File: config.mk
export PLATFORM = ihp-sg13g2
export DESIGN_NAME = dsp_addsub_seq
export DESIGN_NICKNAME = d
export VERILOG_FILES = /design/src/rtl/dsp_pkg.sv /design/src/rtl/dsp_addsub_slice.sv /design/src/rtl/dsp_addsub_seq.sv
export SDC_FILE = /design/constraint.sdc
export NUM_CORES = 1
export LEC_CHECK = 0
export BUFFER_PORTS_ARGS = -buffer_cell sg13g2_buf_1
export CORE_MARGIN = 22
export CORE_UTILIZATION = 58
export DETAILED_ROUTE_END_ITERATION = 6
export MAX_ROUTING_LAYER = Metal4
export PLACE_DENSITY_LB_ADDON = 0.1
export SLEW_MARGIN = 20
export SYNTH_ARGS = -nofsm -noshare
export SYNTH_HDL_FRONTEND = slang
export SYNTH_HIERARCHICAL = 1
export SYNTH_SLANG_ARGS = --single-unit
export TNS_END_PERCENT = 100
File: constraint.sdc
create_clock -name clk -period 4 [get_ports clk]
set_clock_uncertainty 0.1 [all_clocks]
set_input_delay 0.6 -clock clk [delete_from_list [all_inputs] [get_ports clk]]
set_output_delay 0.6 -clock clk [all_outputs]
set_load 0.01 [all_outputs]
File: src/rtl/dsp_pkg.sv
// rtl/dsp_pkg.sv - shared state encoding, op codes and chunk-count helper for the add/sub unit
package dsp_pkg;

  typedef enum logic [1:0] {
    IDLE = 2'd0,
    RUN  = 2'd1,
    DONE = 2'd2
  } state_t;

  localparam logic OP_ADD = 1'b0;
  localparam logic OP_SUB = 1'b1;

  function automatic int nchunk(input int width, input int chunk);
    return width / chunk;
  endfunction

endpackage

File: src/rtl/dsp_addsub_slice.sv
// rtl/dsp_addsub_slice.sv - one CHUNK-bit add/sub slice with carry in/out and signed overflow
module dsp_addsub_slice #(
  parameter int CHUNK = 16
) (
  input  logic [CHUNK-1:0] a,
  input  logic [CHUNK-1:0] b,
  input  logic             sub,
  input  logic             cin,
  output logic [CHUNK-1:0] sum,
  output logic             cout,
  output logic             ovf
);

  logic [CHUNK-1:0] bx;
  logic [CHUNK:0]   full;

  // Subtraction is a + ~b with the +1 supplied through cin by the caller.
  always_comb begin
    bx   = b ^ {CHUNK{sub}};
    full = {1'b0, a} + {1'b0, bx} + {{CHUNK{1'b0}}, cin};
    sum  = full[CHUNK-1:0];
    cout = full[CHUNK];
    ovf  = (a[CHUNK-1] == bx[CHUNK-1]) && (sum[CHUNK-1] != a[CHUNK-1]);
  end

endmodule

File: src/rtl/dsp_addsub_seq.sv
// rtl/dsp_addsub_seq.sv - chunk-serial add/subtract with valid/ready handshake and status flags
module dsp_addsub_seq
  import dsp_pkg::*;
#(
  parameter int WIDTH = 32,
  parameter int CHUNK = 16
) (
  input  logic             clk,
  input  logic             rst,
  input  logic             in_valid,
  output logic             in_ready,
  input  logic             op_sub,
  input  logic [WIDTH-1:0] a,
  input  logic [WIDTH-1:0] b,
  output logic             out_valid,
  input  logic             out_ready,
  output logic [WIDTH-1:0] result,
  output logic             carry,
  output logic             overflow,
  output logic             zero,
  output logic             negative,
  output logic             lt,
  output logic             ltu
);

  localparam int NCH = nchunk(WIDTH, CHUNK);
  localparam int CW  = (NCH > 1) ? $clog2(NCH) : 1;
  localparam logic [CW-1:0] LAST = CW'(NCH - 1);

  state_t           state;
  logic [CW-1:0]    cnt;
  logic [WIDTH-1:0] a_q;
  logic [WIDTH-1:0] b_q;
  logic [WIDTH-1:0] res_q;
  logic [WIDTH-1:0] res_next;
  logic             sub_q;
  logic             cy_q;
  logic [CHUNK-1:0] s_a;
  logic [CHUNK-1:0] s_b;
  logic [CHUNK-1:0] s_sum;
  logic             s_cout;
  logic             s_ovf;
  logic             accept;

  assign in_ready  = (state == IDLE) || (state == DONE && out_ready);
  assign accept    = in_valid && in_ready;
  assign out_valid = (state == DONE);
  assign result    = res_q;

  always_comb begin
    s_a      = a_q[int'(cnt)*CHUNK +: CHUNK];
    s_b      = b_q[int'(cnt)*CHUNK +: CHUNK];
    res_next = res_q;
    res_next[int'(cnt)*CHUNK +: CHUNK] = s_sum;
  end

  dsp_addsub_slice #(
    .CHUNK(CHUNK)
  ) u_slice (
    .a   (s_a),
    .b   (s_b),
    .sub (sub_q),
    .cin (cy_q),
    .sum (s_sum),
    .cout(s_cout),
    .ovf (s_ovf)
  );

  always_ff @(posedge clk) begin
    if (rst) begin
      state    <= IDLE;
      cnt      <= '0;
      a_q      <= '0;
      b_q      <= '0;
      res_q    <= '0;
      sub_q    <= OP_ADD;
      cy_q     <= 1'b0;
      carry    <= 1'b0;
      overflow <= 1'b0;
      zero     <= 1'b0;
      negative <= 1'b0;
      lt       <= 1'b0;
      ltu      <= 1'b0;
    end else if (accept) begin
      // Operands are captured so a/b/op_sub may change during RUN.
      a_q   <= a;
      b_q   <= b;
      sub_q <= op_sub;
      cy_q  <= op_sub;
      cnt   <= '0;
      state <= RUN;
    end else begin
      case (state)
        RUN: begin
          res_q <= res_next;
          cy_q  <= s_cout;
          cnt   <= cnt + 1'b1;
          if (cnt == LAST) begin
            state    <= DONE;
            carry    <= s_cout;
            overflow <= s_ovf;
            zero     <= ~|res_next;
            negative <= res_next[WIDTH-1];
            lt       <= (sub_q == OP_SUB) & (res_next[WIDTH-1] ^ s_ovf);
            ltu      <= (sub_q == OP_SUB) & ~s_cout;
          end
        end
        DONE: begin
          if (out_ready) state <= IDLE;
        end
        default: state <= state;
      endcase
    end
  end

endmodule

; Word-level counts from Yosys, hierarchy flattened
; Index checks and enable logic that the tools add are counted.
; W data, S select, Z words.
[op_classes]
bitwise = 6
addsub = 4
n_eq_ne = 8
muxes = 7
shifts = 4
n_reduce_logical = 15
[op_table]
columns = operator, n
row1 = $shiftx A32 B6 Y16, 2
row2 = $neg A5 Y33, 1
row3 = $shift A16 B33 Y32 const A, 1
row4 = $shiftx A16 B33 Y32, 1
row5 = $bwmux W32, 1
row6 = $reduce_or A32 Y1, 1
row7 = $add A16 B16 Y17, 1
row8 = $add A17 B1 Y17, 1
row9 = $xor A16 B16 Y16, 1
row10 = $reduce_and A3 Y1, 3
row11 = $mux W2, 2
row12 = $pmux W2 S2, 1
row13 = $reduce_bool A2 Y1, 2
row14 = $logic_and A1 B1 Y1, 3
row15 = $mux W1, 3
row16 = $ne A3 B1 Y1 const B, 1
row17 = $ne A3 B3 Y1 const B, 1
row18 = $reduce_bool A3 Y1, 1
row19 = $and A1 B1 Y1, 2
row20 = $eq A2 B1 Y1 const B, 1
row21 = $eq A2 B2 Y1 const B, 1
row22 = $logic_not A2 Y1, 1
row23 = $ne A2 B1 Y1 const B, 1
row24 = $ne A2 B2 Y1 const B, 1
row25 = 9 further kinds, 10
[totals]
regBits = 107
elab_cells = 58
inputBits = 69

; Depth between registers and ports, before layout
; Gate-level depths: netlist of run 1.
[depth]
word_depth = 8
ltp_mapped = 23
mapped_depth_nobuf = 18

; Modules after synthesis
; The synthesis of run 1 kept the hierarchy.
[modules_own_cells]
columns = module, cells_each, area_each_um2, n_inst
row1 = dsp_addsub_seq, 537, 9538.2, 1
row2 = dsp_addsub_slice, 257, 2635.8, 1

; Worst setup path after synthesis of run 1
; OpenSTA, ideal clock, no wires.
[synth_timing]
kind = register -> register
from = register cnt
to = register zero
stages_incl_launch_ff = 24
period_less_slack_ns = 3.164
setup_ns = 0.117
setup_slack_ns = 0.836
arrival_time_ns = 2.947
path_buffers = 5
path_cell_list = dfrbpq_1 -> buf_8 -> buf_2 -> buf_2 -> mux2_1 -> a21oi_1 -> a22oi_1 -> o21ai_1 -> a221oi_1 -> buf_4 -> or3_2 -> and2_1 -> buf_8 -> a21oi_2 -> o21ai_1 -> and3_1 -> a221oi_1 -> a22oi_1 -> nor3_2 -> xnor2_1 -> nor3_1 -> nand4_1 -> a22oi_1 -> a21o_1
[synth_between]
word_cells_on_any_way = 12
classes_between = 3 x add/sub / 4 x shift / 1 x mux / 1 x bitwise / 3 x reduce/logical
[synth_lines]
columns = item, line_no
row1 = start: declaration, dsp_addsub_seq.sv:31  ; logic [CW-1:0] cnt;
row2 = start signal: assignment, dsp_addsub_seq.sv:97  ; cnt <= cnt + 1'b1;
row3 = $shiftx A32 B6 Y16, dsp_addsub_seq.sv:51  ; s_a = a_q[int'(cnt)*CHUNK +: CHUNK];
row4 = named net s_a[1], dsp_addsub_seq.sv:38  ; logic [CHUNK-1:0] s_a;
row5 = $add A16 B16 Y17, dsp_addsub_slice.sv:20  ; full = {1'b0, a} + {1'b0, bx} + {{CHUNK{1'b0}}, cin};
row6 = $add A17 B1 Y17, dsp_addsub_slice.sv:20
row7 = named net s_sum[14], dsp_addsub_seq.sv:40  ; logic [CHUNK-1:0] s_sum;
row8 = $shiftx A16 B33 Y32, dsp_addsub_seq.sv:54  ; res_next[int'(cnt)*CHUNK +: CHUNK] = s_sum;
row9 = $bwmux W32, dsp_addsub_seq.sv:54
row10 = $reduce_or A32 Y1, dsp_addsub_seq.sv:102  ; zero <= ~|res_next;
row11 = $logic_not A1 Y1, dsp_addsub_seq.sv:102
row12 = end signal: assignment, dsp_addsub_seq.sv:102
row13 = end: declaration, dsp_addsub_seq.sv:20  ; output logic zero,
; The timed path passes the listed nets, and every way through them passes these cells.
; A chain may end at the register's enable or synchronous reset.

; Worst setup path after layout of run 1
[layout_timing]
from = register cnt
to = register zero
[layout_between]
elab_chain_len = 8
word_cells_on_any_way = 12
classes_between = 3 x add/sub / 4 x shift / 1 x mux / 1 x bitwise / 3 x reduce/logical
[layout_rtl]
columns = item, line_no
row1 = $shiftx A32 B6 Y16, dsp_addsub_seq.sv:52  ; s_b = b_q[int'(cnt)*CHUNK +: CHUNK];
row2 = named net s_b[1], dsp_addsub_seq.sv:39  ; logic [CHUNK-1:0] s_b;
row3 = $xor A16 B16 Y16, dsp_addsub_slice.sv:19  ; bx = b ^ {CHUNK{sub}};
row4 = $add A16 B16 Y17, dsp_addsub_slice.sv:20
row5 = $add A17 B1 Y17, dsp_addsub_slice.sv:20
row6 = named net s_sum[14], dsp_addsub_seq.sv:40
row7 = $shiftx A16 B33 Y32, dsp_addsub_seq.sv:54
row8 = $bwmux W32, dsp_addsub_seq.sv:54
row9 = $reduce_or A32 Y1, dsp_addsub_seq.sv:102
row10 = $logic_not A1 Y1, dsp_addsub_seq.sv:102
; The timed path passes the listed nets, and every way through them passes these cells.

==> summary.txt, run 1 <==
Logic synthesis
  • Mapped Area: 12170 µm²
  • Syn. warnings: 4
  • Top cell type's share of synthesized area: 43.06%
  • #FFs+latches synth: between 100 and 150
  • Mux contribution to synthesized area: 5.365%
  • Seq/Total Area, Yosys: 43.06%
  • Largest area contributor in the netlist: dfrbpq_1
  • Xor-xnor portion of the synthesized cell area: 5.127%
  • Ys flop type: dfrbpq_1
  • Distinct cells, synth: 39
  • Largest family of logic cells by synthesized area: simple AND/OR/NAND/NOR gates
  • Simple-gate share of the synthesized area: 24.43%
  • Syn avg cell area: 15.33 µm²
  • Compound-Gate Fraction of Synth Area: 14.63%
  • Most numerous cell in the Yosys netlist: nand2_1
  • Largest cells by area after synthesis: dfrbpq_1 (43%), nand2_1 (12%), a21oi_1 (8.9%)
  • Post-Syn Instances: approximately 790
  • Most frequent cells after synthesis: nand2_1 (194), a21oi_1 (119), dfrbpq_1 (107)

Global routing
  • First-pass GRT wire length: 38.51 mm
  • Total grt overflow: 0
  • GRT Util Overall: 12.66%
  • Largest net degree at the start of global routing: 17
  • Vias in the first global route: between 6000 and 7000
  • Initial antenna violation count: 0

Setup path
  • Critical path class: reg2reg
  • Worst Setup EP: zero
  • Slowest CP cell: dfrbpq_1
  • FF-to-FF End: zero
  • WP data arrival: roughly 3600 ps
  • Crit path max fanout: 8
  • Cell count of the worst reg-to-reg path: 19
  • Crit. Startpoint: cnt
  • CP dominant cell by count: a22oi_1
  • Crit. End Element: flop
  • Data required, critical path: about 4100 ps
  • Worst r2r src: cnt
  • Reg2reg setup slack: 510 ps
  • Largest stage delay on the critical path: approximately 290 ps
  • Crit-path cells: buf_1 -> mux2_1 -> a21oi_1 -> a22oi_1 -> o21ai_1 -> a221oi_1 -> or3_2 -> and2_1 -> a21o_1 -> a22oi_1 -> a21oi_1 -> a221oi_1 -> a22oi_1 -> nor3_2 -> xnor2_1 -> nor3_1 -> nand4_1 -> a22oi_1 -> a21o_1
  • Worst Setup Start Kind: flop

Routing
  • Avg Vias per Cell: 5.775
  • Via count: 6000
  • WL Metal4: 790 µm
  • Antenna-violating nets left: 0
  • Wire length on Metal3: 10.22 mm
  • 1st-iter DRT viols: 312
  • DR DRC count: 0
  • DRT Pass-1 Iters: 5
  • Routed wire length: 23.95 mm
  • Routed WL per cell: roughly 23 µm
  • Wl on Metal2: 12.94 mm

Floorplanning
  • Initial Util: between 50% and 60%
  • Number of top-level pins: 109
  • # rows: 38
  • Area of the die: 35680 µm²
  • Die W: around 190 µm
  • Die Height: 188.9 µm
  • Placeable Area: just over 20000 µm²
  • N_taps: 0

Outcome
  • Violated checks: fanout limit
  • Outcome: finished with violations

Placement
  • Post-Place Setup Slack: 557.8 ps
  • Post-DP HPWL: 19.67 mm
  • PortBufs: 108
  • Placed Cells: 1017
  • Final Wtd Congestion: 0.6774

Pwr
  • Worst VDD drop: ~7.6 mV
  • Leakage power: around 0.47 µW
  • P per Cell Area: 199.9 nW/µm²

Job
  • MaxCap Viol Count: 0

CTS
  • TritonCTS clock tree: built
  • CTS clock-pin slew for the worst setup and hold paths: about 30 ps
  • # clock sinks: about 110
  • Post-CTS Setup Inserts: 0
  • Root buffer cell: buf_8
  • CTS buffer count: 17
  • Clock Path Buffers: 2
  • Clock H-tree levels: 4
  • Post-CTS Resized: 0
  • Hold-fix buffers, CTS: 0
  • Later-pin clock latency in the skew report: 300 ps

STA
  • Setup WS post-layout: 505.8 ps
  • Slew HR: 85.76%
  • Worst-Margin Slew: 357.1 ps
  • Final count of pins violating max slew: 0
  • Final worst-path cycle share: between 80% and 90%
  • Setup TNS: 0 ps
  • Hold Fails Final Rpt: 0
  • FMAX: roughly 0.29 GHz
  • Final Setup Violations: 0
  • Max-fanout violation count: 1
  • Final min period: roughly 3500 ps
  • RSZ-0062 raised after global routing: false

Finish
  • Layout Area Growth over Synthesis: 16.41%
  • Layout Nets: 1105
  • # diodes: 0
  • Core Util, Final: 68.29%
  • Fraction of layout cells with a size suffix above 1: 6.641%
  • Final Non-Filler Cells: 1039
  • Filler instances: 1090

Worst hold path
  • Worst Hold Class: reg2reg
metrics by stage:
stage / hold slack [ps] / power [µW] / instance area, µm²
2_1_floorplan: 177.0 / 1852 / 12940
3_3_place_gp: 187.1 / 1919 / 13400
3_5_place_dp: 188.4 / 1932 / 13400
4_1_cts: 196.7 / 2843 / 14170
5_1_grt: 213.5 / 2932 / 14170
6_report: 195.6 / 2833 / 14170
sequential cells by signal (all words and copies together) (netlist names):
signal and flops:
b_q 32, lt 1, zero 1, cy_q 1, negative 1, carry 1, state 2, result 32
overflow 1, cnt 1, a_q 32, ltu 1, sub_q 1
metal layers:
layer   share of wire, %  GRT usage, %
Metal2                54         24.01
Metal3                43         13.67
Metal4               3.3             0
Metal5                 0             -
placed cells by master, fill, tap and decap left out:
master,instances
a221oi_1,4
nand3_1,12
o21ai_1,24
nand2b_2,1
or3_2,1
buf_8,1
mux2_1,36
a21oi_2,12
inv_1,21
and3_1,3
tiehi,107
buf_1,172
nand3b_1,2
a21o_1,7
or4_1,1
or2_1,11
nor2_1,24
nor3_2,1
and2_1,11
nand2_2,32
nor4_1,12
a21oi_1,119
xnor2_1,34
nand4_1,4
nand2b_1,17
nor2b_2,1
nor2b_1,12
or3_1,1
a22oi_1,15
nor4_2,1
nor3_1,10
dfrbpq_1,107
and2_2,2
buf_2,1
nand2_1,194
xor2_1,9
and4_1,1
buf_16,16
worst max-delay path, delay by kind of cell (launching register included):
| kind | cells | cell delay, ps |
|---|---|---|
| compound gates | 11 | 1490 |
| xor+xnor | 1 | 150 |
| buf+inv | 1 | 220 |
| simple gates | 5 | 860 |
| flops | 1 | 290 |
| mux | 1 | 260 |
power breakdown:
| group | total [µW] | switching (µW) | internal, µW |
|---|---|---|---|
| Sequential | 1550 | 24.6 | 1520 |
| Clock | 909 | 307 | 602 |
| Combinational | 378 | 234 | 143 |
layout make-up:
| cell class | instances | area, µm² | share of cell area (%) |
|---|---|---|---|
| Multi-Input combinational cell | 614 | 6033 | 42.57 |
| Sequential cell | 107 | 5242 | 36.99 |
| Clock inverter | 5 | 27.22 | 0.1920 |
| Inverter | 16 | 87.09 | 0.6145 |
| Tie cell | 107 | 776.6 | 5.479 |
| Timing Repair Buffer | 173 | 1257 | 8.872 |
| Clock buffer | 17 | 749.3 | 5.287 |
worst min-delay path by stage:
| stage | depth (start not counted) | slack, ps | start | end |
|---|---|---|---|---|
| after floorplan | 2 | 180 | a_q[10] | a_q[10] |
| after global placement | 2 | 190 | negative | negative |
| after detailed placement | 2 | 190 | result[27] | result[27] |
| after CTS | 2 | 200 | result[27] | result[27] |
| after global routing | 2 | 210 | b_q[21] | b_q[21] |
| final | 2 | 200 | result[27] | result[27] |
logic make-up (layout without fill, tap and decap cells):
| group | Yosys count | after routing |
|---|---|---|
| and+or+nand+nor | 354 | 354 |
| AOI/OAI and AO/OA | 181 | 181 |
| DFF | 107 | 107 |
| buffers and inverters | 72 | 211 |
| xor gates and xnor gates | 43 | 43 |
| muxes | 36 | 36 |
| other | 1 | 107 |
No activity file was read; power rests on OpenSTA's default activity.
==> inputs of run 2 (changes only) <==
--- a/config.mk
+++ b/config.mk
@@ -5,13 +5,12 @@
 export SDC_FILE = /design/constraint.sdc
 export NUM_CORES = 1
 export LEC_CHECK = 0
-export BUFFER_PORTS_ARGS = -buffer_cell sg13g2_buf_1
+export BUFFER_PORTS_ARGS = -buffer_cell sg13g2_buf_4
 export CORE_MARGIN = 22
 export CORE_UTILIZATION = 58
 export DETAILED_ROUTE_END_ITERATION = 6
 export MAX_ROUTING_LAYER = Metal4
 export PLACE_DENSITY_LB_ADDON = 0.1
-export SLEW_MARGIN = 20
 export SYNTH_ARGS = -nofsm -noshare
 export SYNTH_HDL_FRONTEND = slang
 export SYNTH_HIERARCHICAL = 1
==> summary.txt, run 2 (synthesis results as in run 1) <==
CTS
  • Post-CTS Resized: 0
  • # clock sinks: ~110
  • Post-CTS Setup Inserts: 0
  • Root buffer cell: buf_8
  • TritonCTS clock tree: built
  • Later-pin clock latency in the skew report: 300 ps
  • CTS clock-pin slew for the worst setup and hold paths: 30 ps
  • Hold-fix buffers, CTS: 0
  • Clock H-tree levels: 4
  • CTS buffer count: 17
  • Clock Path Buffers: 2

STA
  • Hold WS: approximately 200 ps
  • RSZ-0062 raised after global routing: false
  • Final worst-path cycle share: 90.17%
  • Final Setup Violations: 0
  • Setup TNS: 0 ps
  • Setup WS post-layout: 393.4 ps
  • Slew HR: a little over four fifths
  • Hold Fails Final Rpt: 0
  • Final count of pins violating max slew: 0
  • Final min period: 3607 ps
  • Worst-Margin Slew: ~420 ps
  • Max-fanout violation count: 1
  • FMAX: 0.2773 GHz

Pwr
  • Worst VDD drop: about 3.6 mV
  • Leakage power: 0.4514 µW
  • P per Cell Area: roughly 190 nW/µm²

Routing
  • Routed WL per cell: 24.39 µm
  • WL Metal4: around 1.4 mm
  • Wire length on Metal3: 10.76 mm
  • DRT Pass-1 Iters: 5
  • DR DRC count: 0
  • 1st-iter DRT viols: 433
  • Via count: 6178
  • Wl on Metal2: 13.25 mm
  • Antenna-violating nets left: 0
  • Routed wire length: roughly 25 mm
  • Avg Vias per Cell: ~5.9

Floorplanning
  • N_taps: 0
  • Placeable Area: a little over 20000 µm²
  • # rows: 38
  • Number of top-level pins: about 110
  • Die W: 188.9 µm
  • Initial Util: 58.66%
  • Die Height: 188.9 µm
  • Area of the die: about 36000 µm²

Worst hold path
  • Worst Hold Class: reg2reg

Job
  • MaxCap Viol Count: 0

Setup path
  • Critical path class: reg2reg
  • WP data arrival: between 3000 and 4000 ps
  • Worst Setup Start Kind: flop
  • Crit path max fanout: 8
  • Crit. End Element: flop
  • Data required, critical path: 4080 ps

Global routing
  • Total grt overflow: 0
  • First-pass GRT wire length: 40.13 mm
  • Initial antenna violation count: 0
  • GRT Util Overall: between 10% and 20%
  • Vias in the first global route: slightly above 6000
  • Largest net degree at the start of global routing: 17

Finish
  • Layout Nets: 1106
  • Final Non-Filler Cells: 1040
  • # diodes: 0
  • Commonest non-fill, non-tap cells in the layout: nand2_1 (194), a21oi_1 (119), buf_4 (108), dfrbpq_1 (107), tiehi (107)
  • Fraction of layout cells with a size suffix above 1: 16.92%
  • Layout Area Growth over Synthesis: 22.89%
  • Filler instances: around 1000
  • Most common cell after layout, fill and taps aside: nand2_1
  • Post-route cell area: 14960 µm²

Outcome
  • Outcome: finished with violations
  • Violated checks: fanout limit

Placement
  • Post-Place Setup Slack: 503.2 ps
  • Final Wtd Congestion: 0.6832
  • PortBufs: about 110
  • Post-DP HPWL: 20.83 mm
  • Placed Cells: slightly above 1000
  • Placed cell areas: 14190 µm²
==> run 2: final timing paths <==
check | from | to | slack (ps) | cells past startpoint
worst max register to register | cnt | zero | 390 | 19
worst min register to register | ltu | ltu | 200 | 2
worst max-delay path | cnt | zero | 390 | 19
worst min-delay path | ltu | ltu | 200 | 2
==> run 2: metal layers <==
metal	vias up	part of all wire (%)	track usage [%]
Metal3	238	42	14.25
Metal2	2816	52	24.77
Metal4	0	5.4	0.4884
Metal5	-	0	-
Metal1	3124	-	-
==> run 2: critical path, stage by stage (launching register included) <==
cell and delay (ps):
dfrbpq_1 250, buf_1 230, mux2_1 290, a21oi_1 130, a22oi_1 90, o21ai_1 160, a221oi_1 160, or3_2 240
and2_1 170, a21o_1 150, a22oi_1 90, a21oi_1 90, a221oi_1 260, a22oi_1 220, nor3_2 150, xnor2_1 150
nor3_1 130, nand4_1 180, a22oi_1 140, a21o_1 130
==> run 2: power breakdown <==
| group | switching (µW) | total [µW] | internal, µW |
|---|---|---|---|
| Clock | 314 | 916 | 602 |
| Sequential | 26.0 | 1550 | 1520 |
| Combinational | 237 | 412 | 174 |
| Total | 577 | 2880 | 2300 |
==> run 2: layout make-up <==
cell class                      instances  area (µm²)  area share (%)
Multi-Input combinational cell        614        6033           40.32
Timing Repair Buffer                  174        2047           13.68
Tie cell                              107       776.6           5.190
Clock buffer                           17       749.3           5.009
Inverter                               16       87.09          0.5821
Sequential cell                       107        5242           35.04
Clock inverter                          5       27.22          0.1819
==> run 2: metrics by stage <==
stage,utilization [%],power (µW)
final,72.09,2875
after global routing,72.09,2971
after CTS,72.09,2886
after detailed placement,68.35,1965
after global placement,68.35,1951
after floorplan,-,1852
==> inputs of run 3 (changes only) <==
--- a/config.mk
+++ b/config.mk
@@ -5,9 +5,12 @@
 export SDC_FILE = /design/constraint.sdc
 export NUM_CORES = 1
 export LEC_CHECK = 0
+export ABC_AREA = 1
 export BUFFER_PORTS_ARGS = -buffer_cell sg13g2_buf_4
+export CELL_PAD_IN_SITES_DETAIL_PLACEMENT = 0
+export CELL_PAD_IN_SITES_GLOBAL_PLACEMENT = 1
 export CORE_MARGIN = 22
-export CORE_UTILIZATION = 58
+export CORE_UTILIZATION = 45
 export DETAILED_ROUTE_END_ITERATION = 6
 export MAX_ROUTING_LAYER = Metal4
 export PLACE_DENSITY_LB_ADDON = 0.1
==> summary.txt, run 3 <==
STA
  • Max-fanout violation count: 1
  • Final Setup Violations: 0
  • RSZ-0062 raised after global routing: false
  • Final worst-path cycle share: 72.04%
  • Slew HR: 91.52%
  • Final count of pins violating max slew: 0
  • FMAX: 0.3470 GHz
  • Setup WS post-layout: 1119 ps
  • Hold Fails Final Rpt: 0
  • Setup TNS: 0 ps
  • Worst-Margin Slew: 212.6 ps
  • Final min period: 2881 ps
  • Hold WS: 184.1 ps

Finish
  • Filler instances: 1312
  • Layout Nets: 1055
  • Most common cell after layout, fill and taps aside: o21ai_1
  • Commonest non-fill, non-tap cells in the layout: o21ai_1 (136), inv_1 (119), buf_4 (108), dfrbpq_1 (107), tiehi (107)
  • Layout Area Growth over Synthesis: 27.03%
  • Fraction of layout cells with a size suffix above 1: roughly 17%
  • # diodes: 0

Logic synthesis
  • Most frequent cells after synthesis: o21ai_1 (136), inv_1 (114), dfrbpq_1 (107)
  • Syn avg cell area: 14.74 µm²
  • Largest area contributor in the netlist: dfrbpq_1
  • Distinct cells, synth: 28
  • Top cell type's share of synthesized area: 48.25%
  • Post-Syn Instances: 737
  • Mapped Area: 10860 µm²
  • Most numerous cell in the Yosys netlist: o21ai_1
  • Ys flop type: dfrbpq_1
  • #FFs+latches synth: between 100 and 150
  • Seq/Total Area, Yosys: between 40% and 50%
  • Syn. warnings: 4
  • Largest cells by area after synthesis: dfrbpq_1 (48%), o21ai_1 (11%), a21oi_1 (7.6%)

Routing
  • DR DRC count: 0
  • DRT Pass-1 Iters: 4
  • 1st-iter DRT viols: 174
  • Routed wire length: 22.04 mm
  • Routed WL per cell: 22.29 µm
  • Avg Vias per Cell: 5.146
  • Via count: around 5100
  • Antenna-violating nets left: 0

Floorplanning
  • Initial Util: 46.34%
  • # rows: 40
  • Die Height: 199.4 µm
  • Area of the die: ~40000 µm²
  • N_taps: 0
  • Placeable Area: 23440 µm²
  • Number of top-level pins: 109
  • Die W: 199.4 µm

Outcome
  • Violated checks: fanout limit
  • Outcome: finished with violations

Setup path
  • Largest stage delay on the critical path: 260 ps
  • Critical path class: reg2reg
  • WP data arrival: ~3000 ps
  • Crit. End Element: flop
  • Worst Setup Start Kind: flop
  • Data required, critical path: between 4000 and 5000 ps
  • CP dominant cell by count: nand2_2
  • Crit path max fanout: 8
  • Slowest CP cell: dfrbpq_1
  • Reg2reg setup slack: between 1000 and 1500 ps

CTS
  • CTS buffer count: 17
  • Post-CTS Setup Inserts: 0
  • Root buffer cell: buf_8
  • Post-CTS Resized: 0
  • Clock H-tree levels: 4
  • Later-pin clock latency in the skew report: 300 ps
  • CTS clock-pin slew for the worst setup and hold paths: 30 ps
  • Clock Path Buffers: 2
  • TritonCTS clock tree: built
  • Hold-fix buffers, CTS: 0
  • # clock sinks: 107

Job
  • MaxCap Viol Count: 0

Placement
  • Final Wtd Congestion: 0.6933
  • PortBufs: ~110
  • Post-DP HPWL: 18.47 mm
  • Post-Place Setup Slack: 1159 ps

Global routing
  • Initial antenna violation count: 0
  • First-pass GRT wire length: 34.51 mm
  • Vias in the first global route: between 5000 and 6000
  • Total grt overflow: 0
  • Largest net degree at the start of global routing: 17
  • GRT Util Overall: around a tenth

Worst hold path
  • Worst Hold Class: reg2reg

Pwr
  • Leakage power: 0.6791 µW
  • Worst VDD drop: 10.94 mV
  • P per Cell Area: 212.3 nW/µm²
## run 3: cell count changes in the layout (fill, tap and decap cells not counted), moves of 25 or more
| cell | before | now |
|---|---|---|
| a21oi_1 | 119 | 91 |
| inv_1 | 21 | 119 |
| mux2_1 | 36 | 0 |
| nand2_1 | 194 | 83 |
| nor2_1 | 24 | 49 |
| o21ai_1 | 24 | 136 |
## run 3: logic make-up after synthesis
group / synth area share [%]
compound gates: 21.43
xor+xnor: 4.944
other cells: 0.06681
flops: 48.25
simple gates: 13.55
buf+inv: 11.76
## run 3: layout make-up
cell class / instances / area, µm² / share of cell area, %
Clock buffer: 17 / 749.3 / 5.431
Multi-Input combinational cell: 466 / 4336 / 31.43
Inverter: 119 / 664.1 / 4.813
Clock inverter: 5 / 27.22 / 0.1972
Tie cell: 107 / 776.6 / 5.628
Timing Repair Buffer: 168 / 2003 / 14.52
Sequential cell: 107 / 5242 / 37.99
## run 3: power by group
part | internal, µW | total [µW] | switching [µW]
Sequential | 1550 | 1580 | 28.2
Combinational | 168 | 435 | 267
Clock | 603 | 918 | 314
Total | 2320 | 2930 | 609
## run 3: per-layer routing
layer	vias up	GRT usage, %	routed length, µm
Metal2	2213	18.49	11680
Metal3	38	12.65	10110
Metal1	2838	-	-
Metal4	0	0	253
Metal5	-	-	0
## run 3: worst paths after layout
kind | from | end | cells after the start
worst min register to register | a_q[18] | a_q[18] | 2
worst max register to register | cnt | zero | 30
worst max-delay path | cnt | zero | 30
worst min-delay path | a_q[18] | a_q[18] | 2
## run 3: critical path, delay by kind of cell, from the launching register on
kind	cells	cell delay (ps)
compound gates	2	130
xor+xnor	3	450
buf+inv	3	540
flops	1	260
simple gates	22	1310
## run 3: stage by stage
| stage | instance area (µm²) | std cells | power [µW] | utilization, % |
|---|---|---|---|---|
| 2_1_floorplan | 11630 | 843 | 1885 | - |
| 3_3_place_gp | 13020 | 967 | 2022 | 55.55 |
| 3_5_place_dp | 13020 | 967 | 2029 | 55.55 |
| 4_1_cts | 13800 | 989 | 2953 | 58.86 |
| 5_1_grt | 13800 | 989 | 3050 | 58.86 |
| 6_report | 13800 | 989 | 2930 | 58.86 |
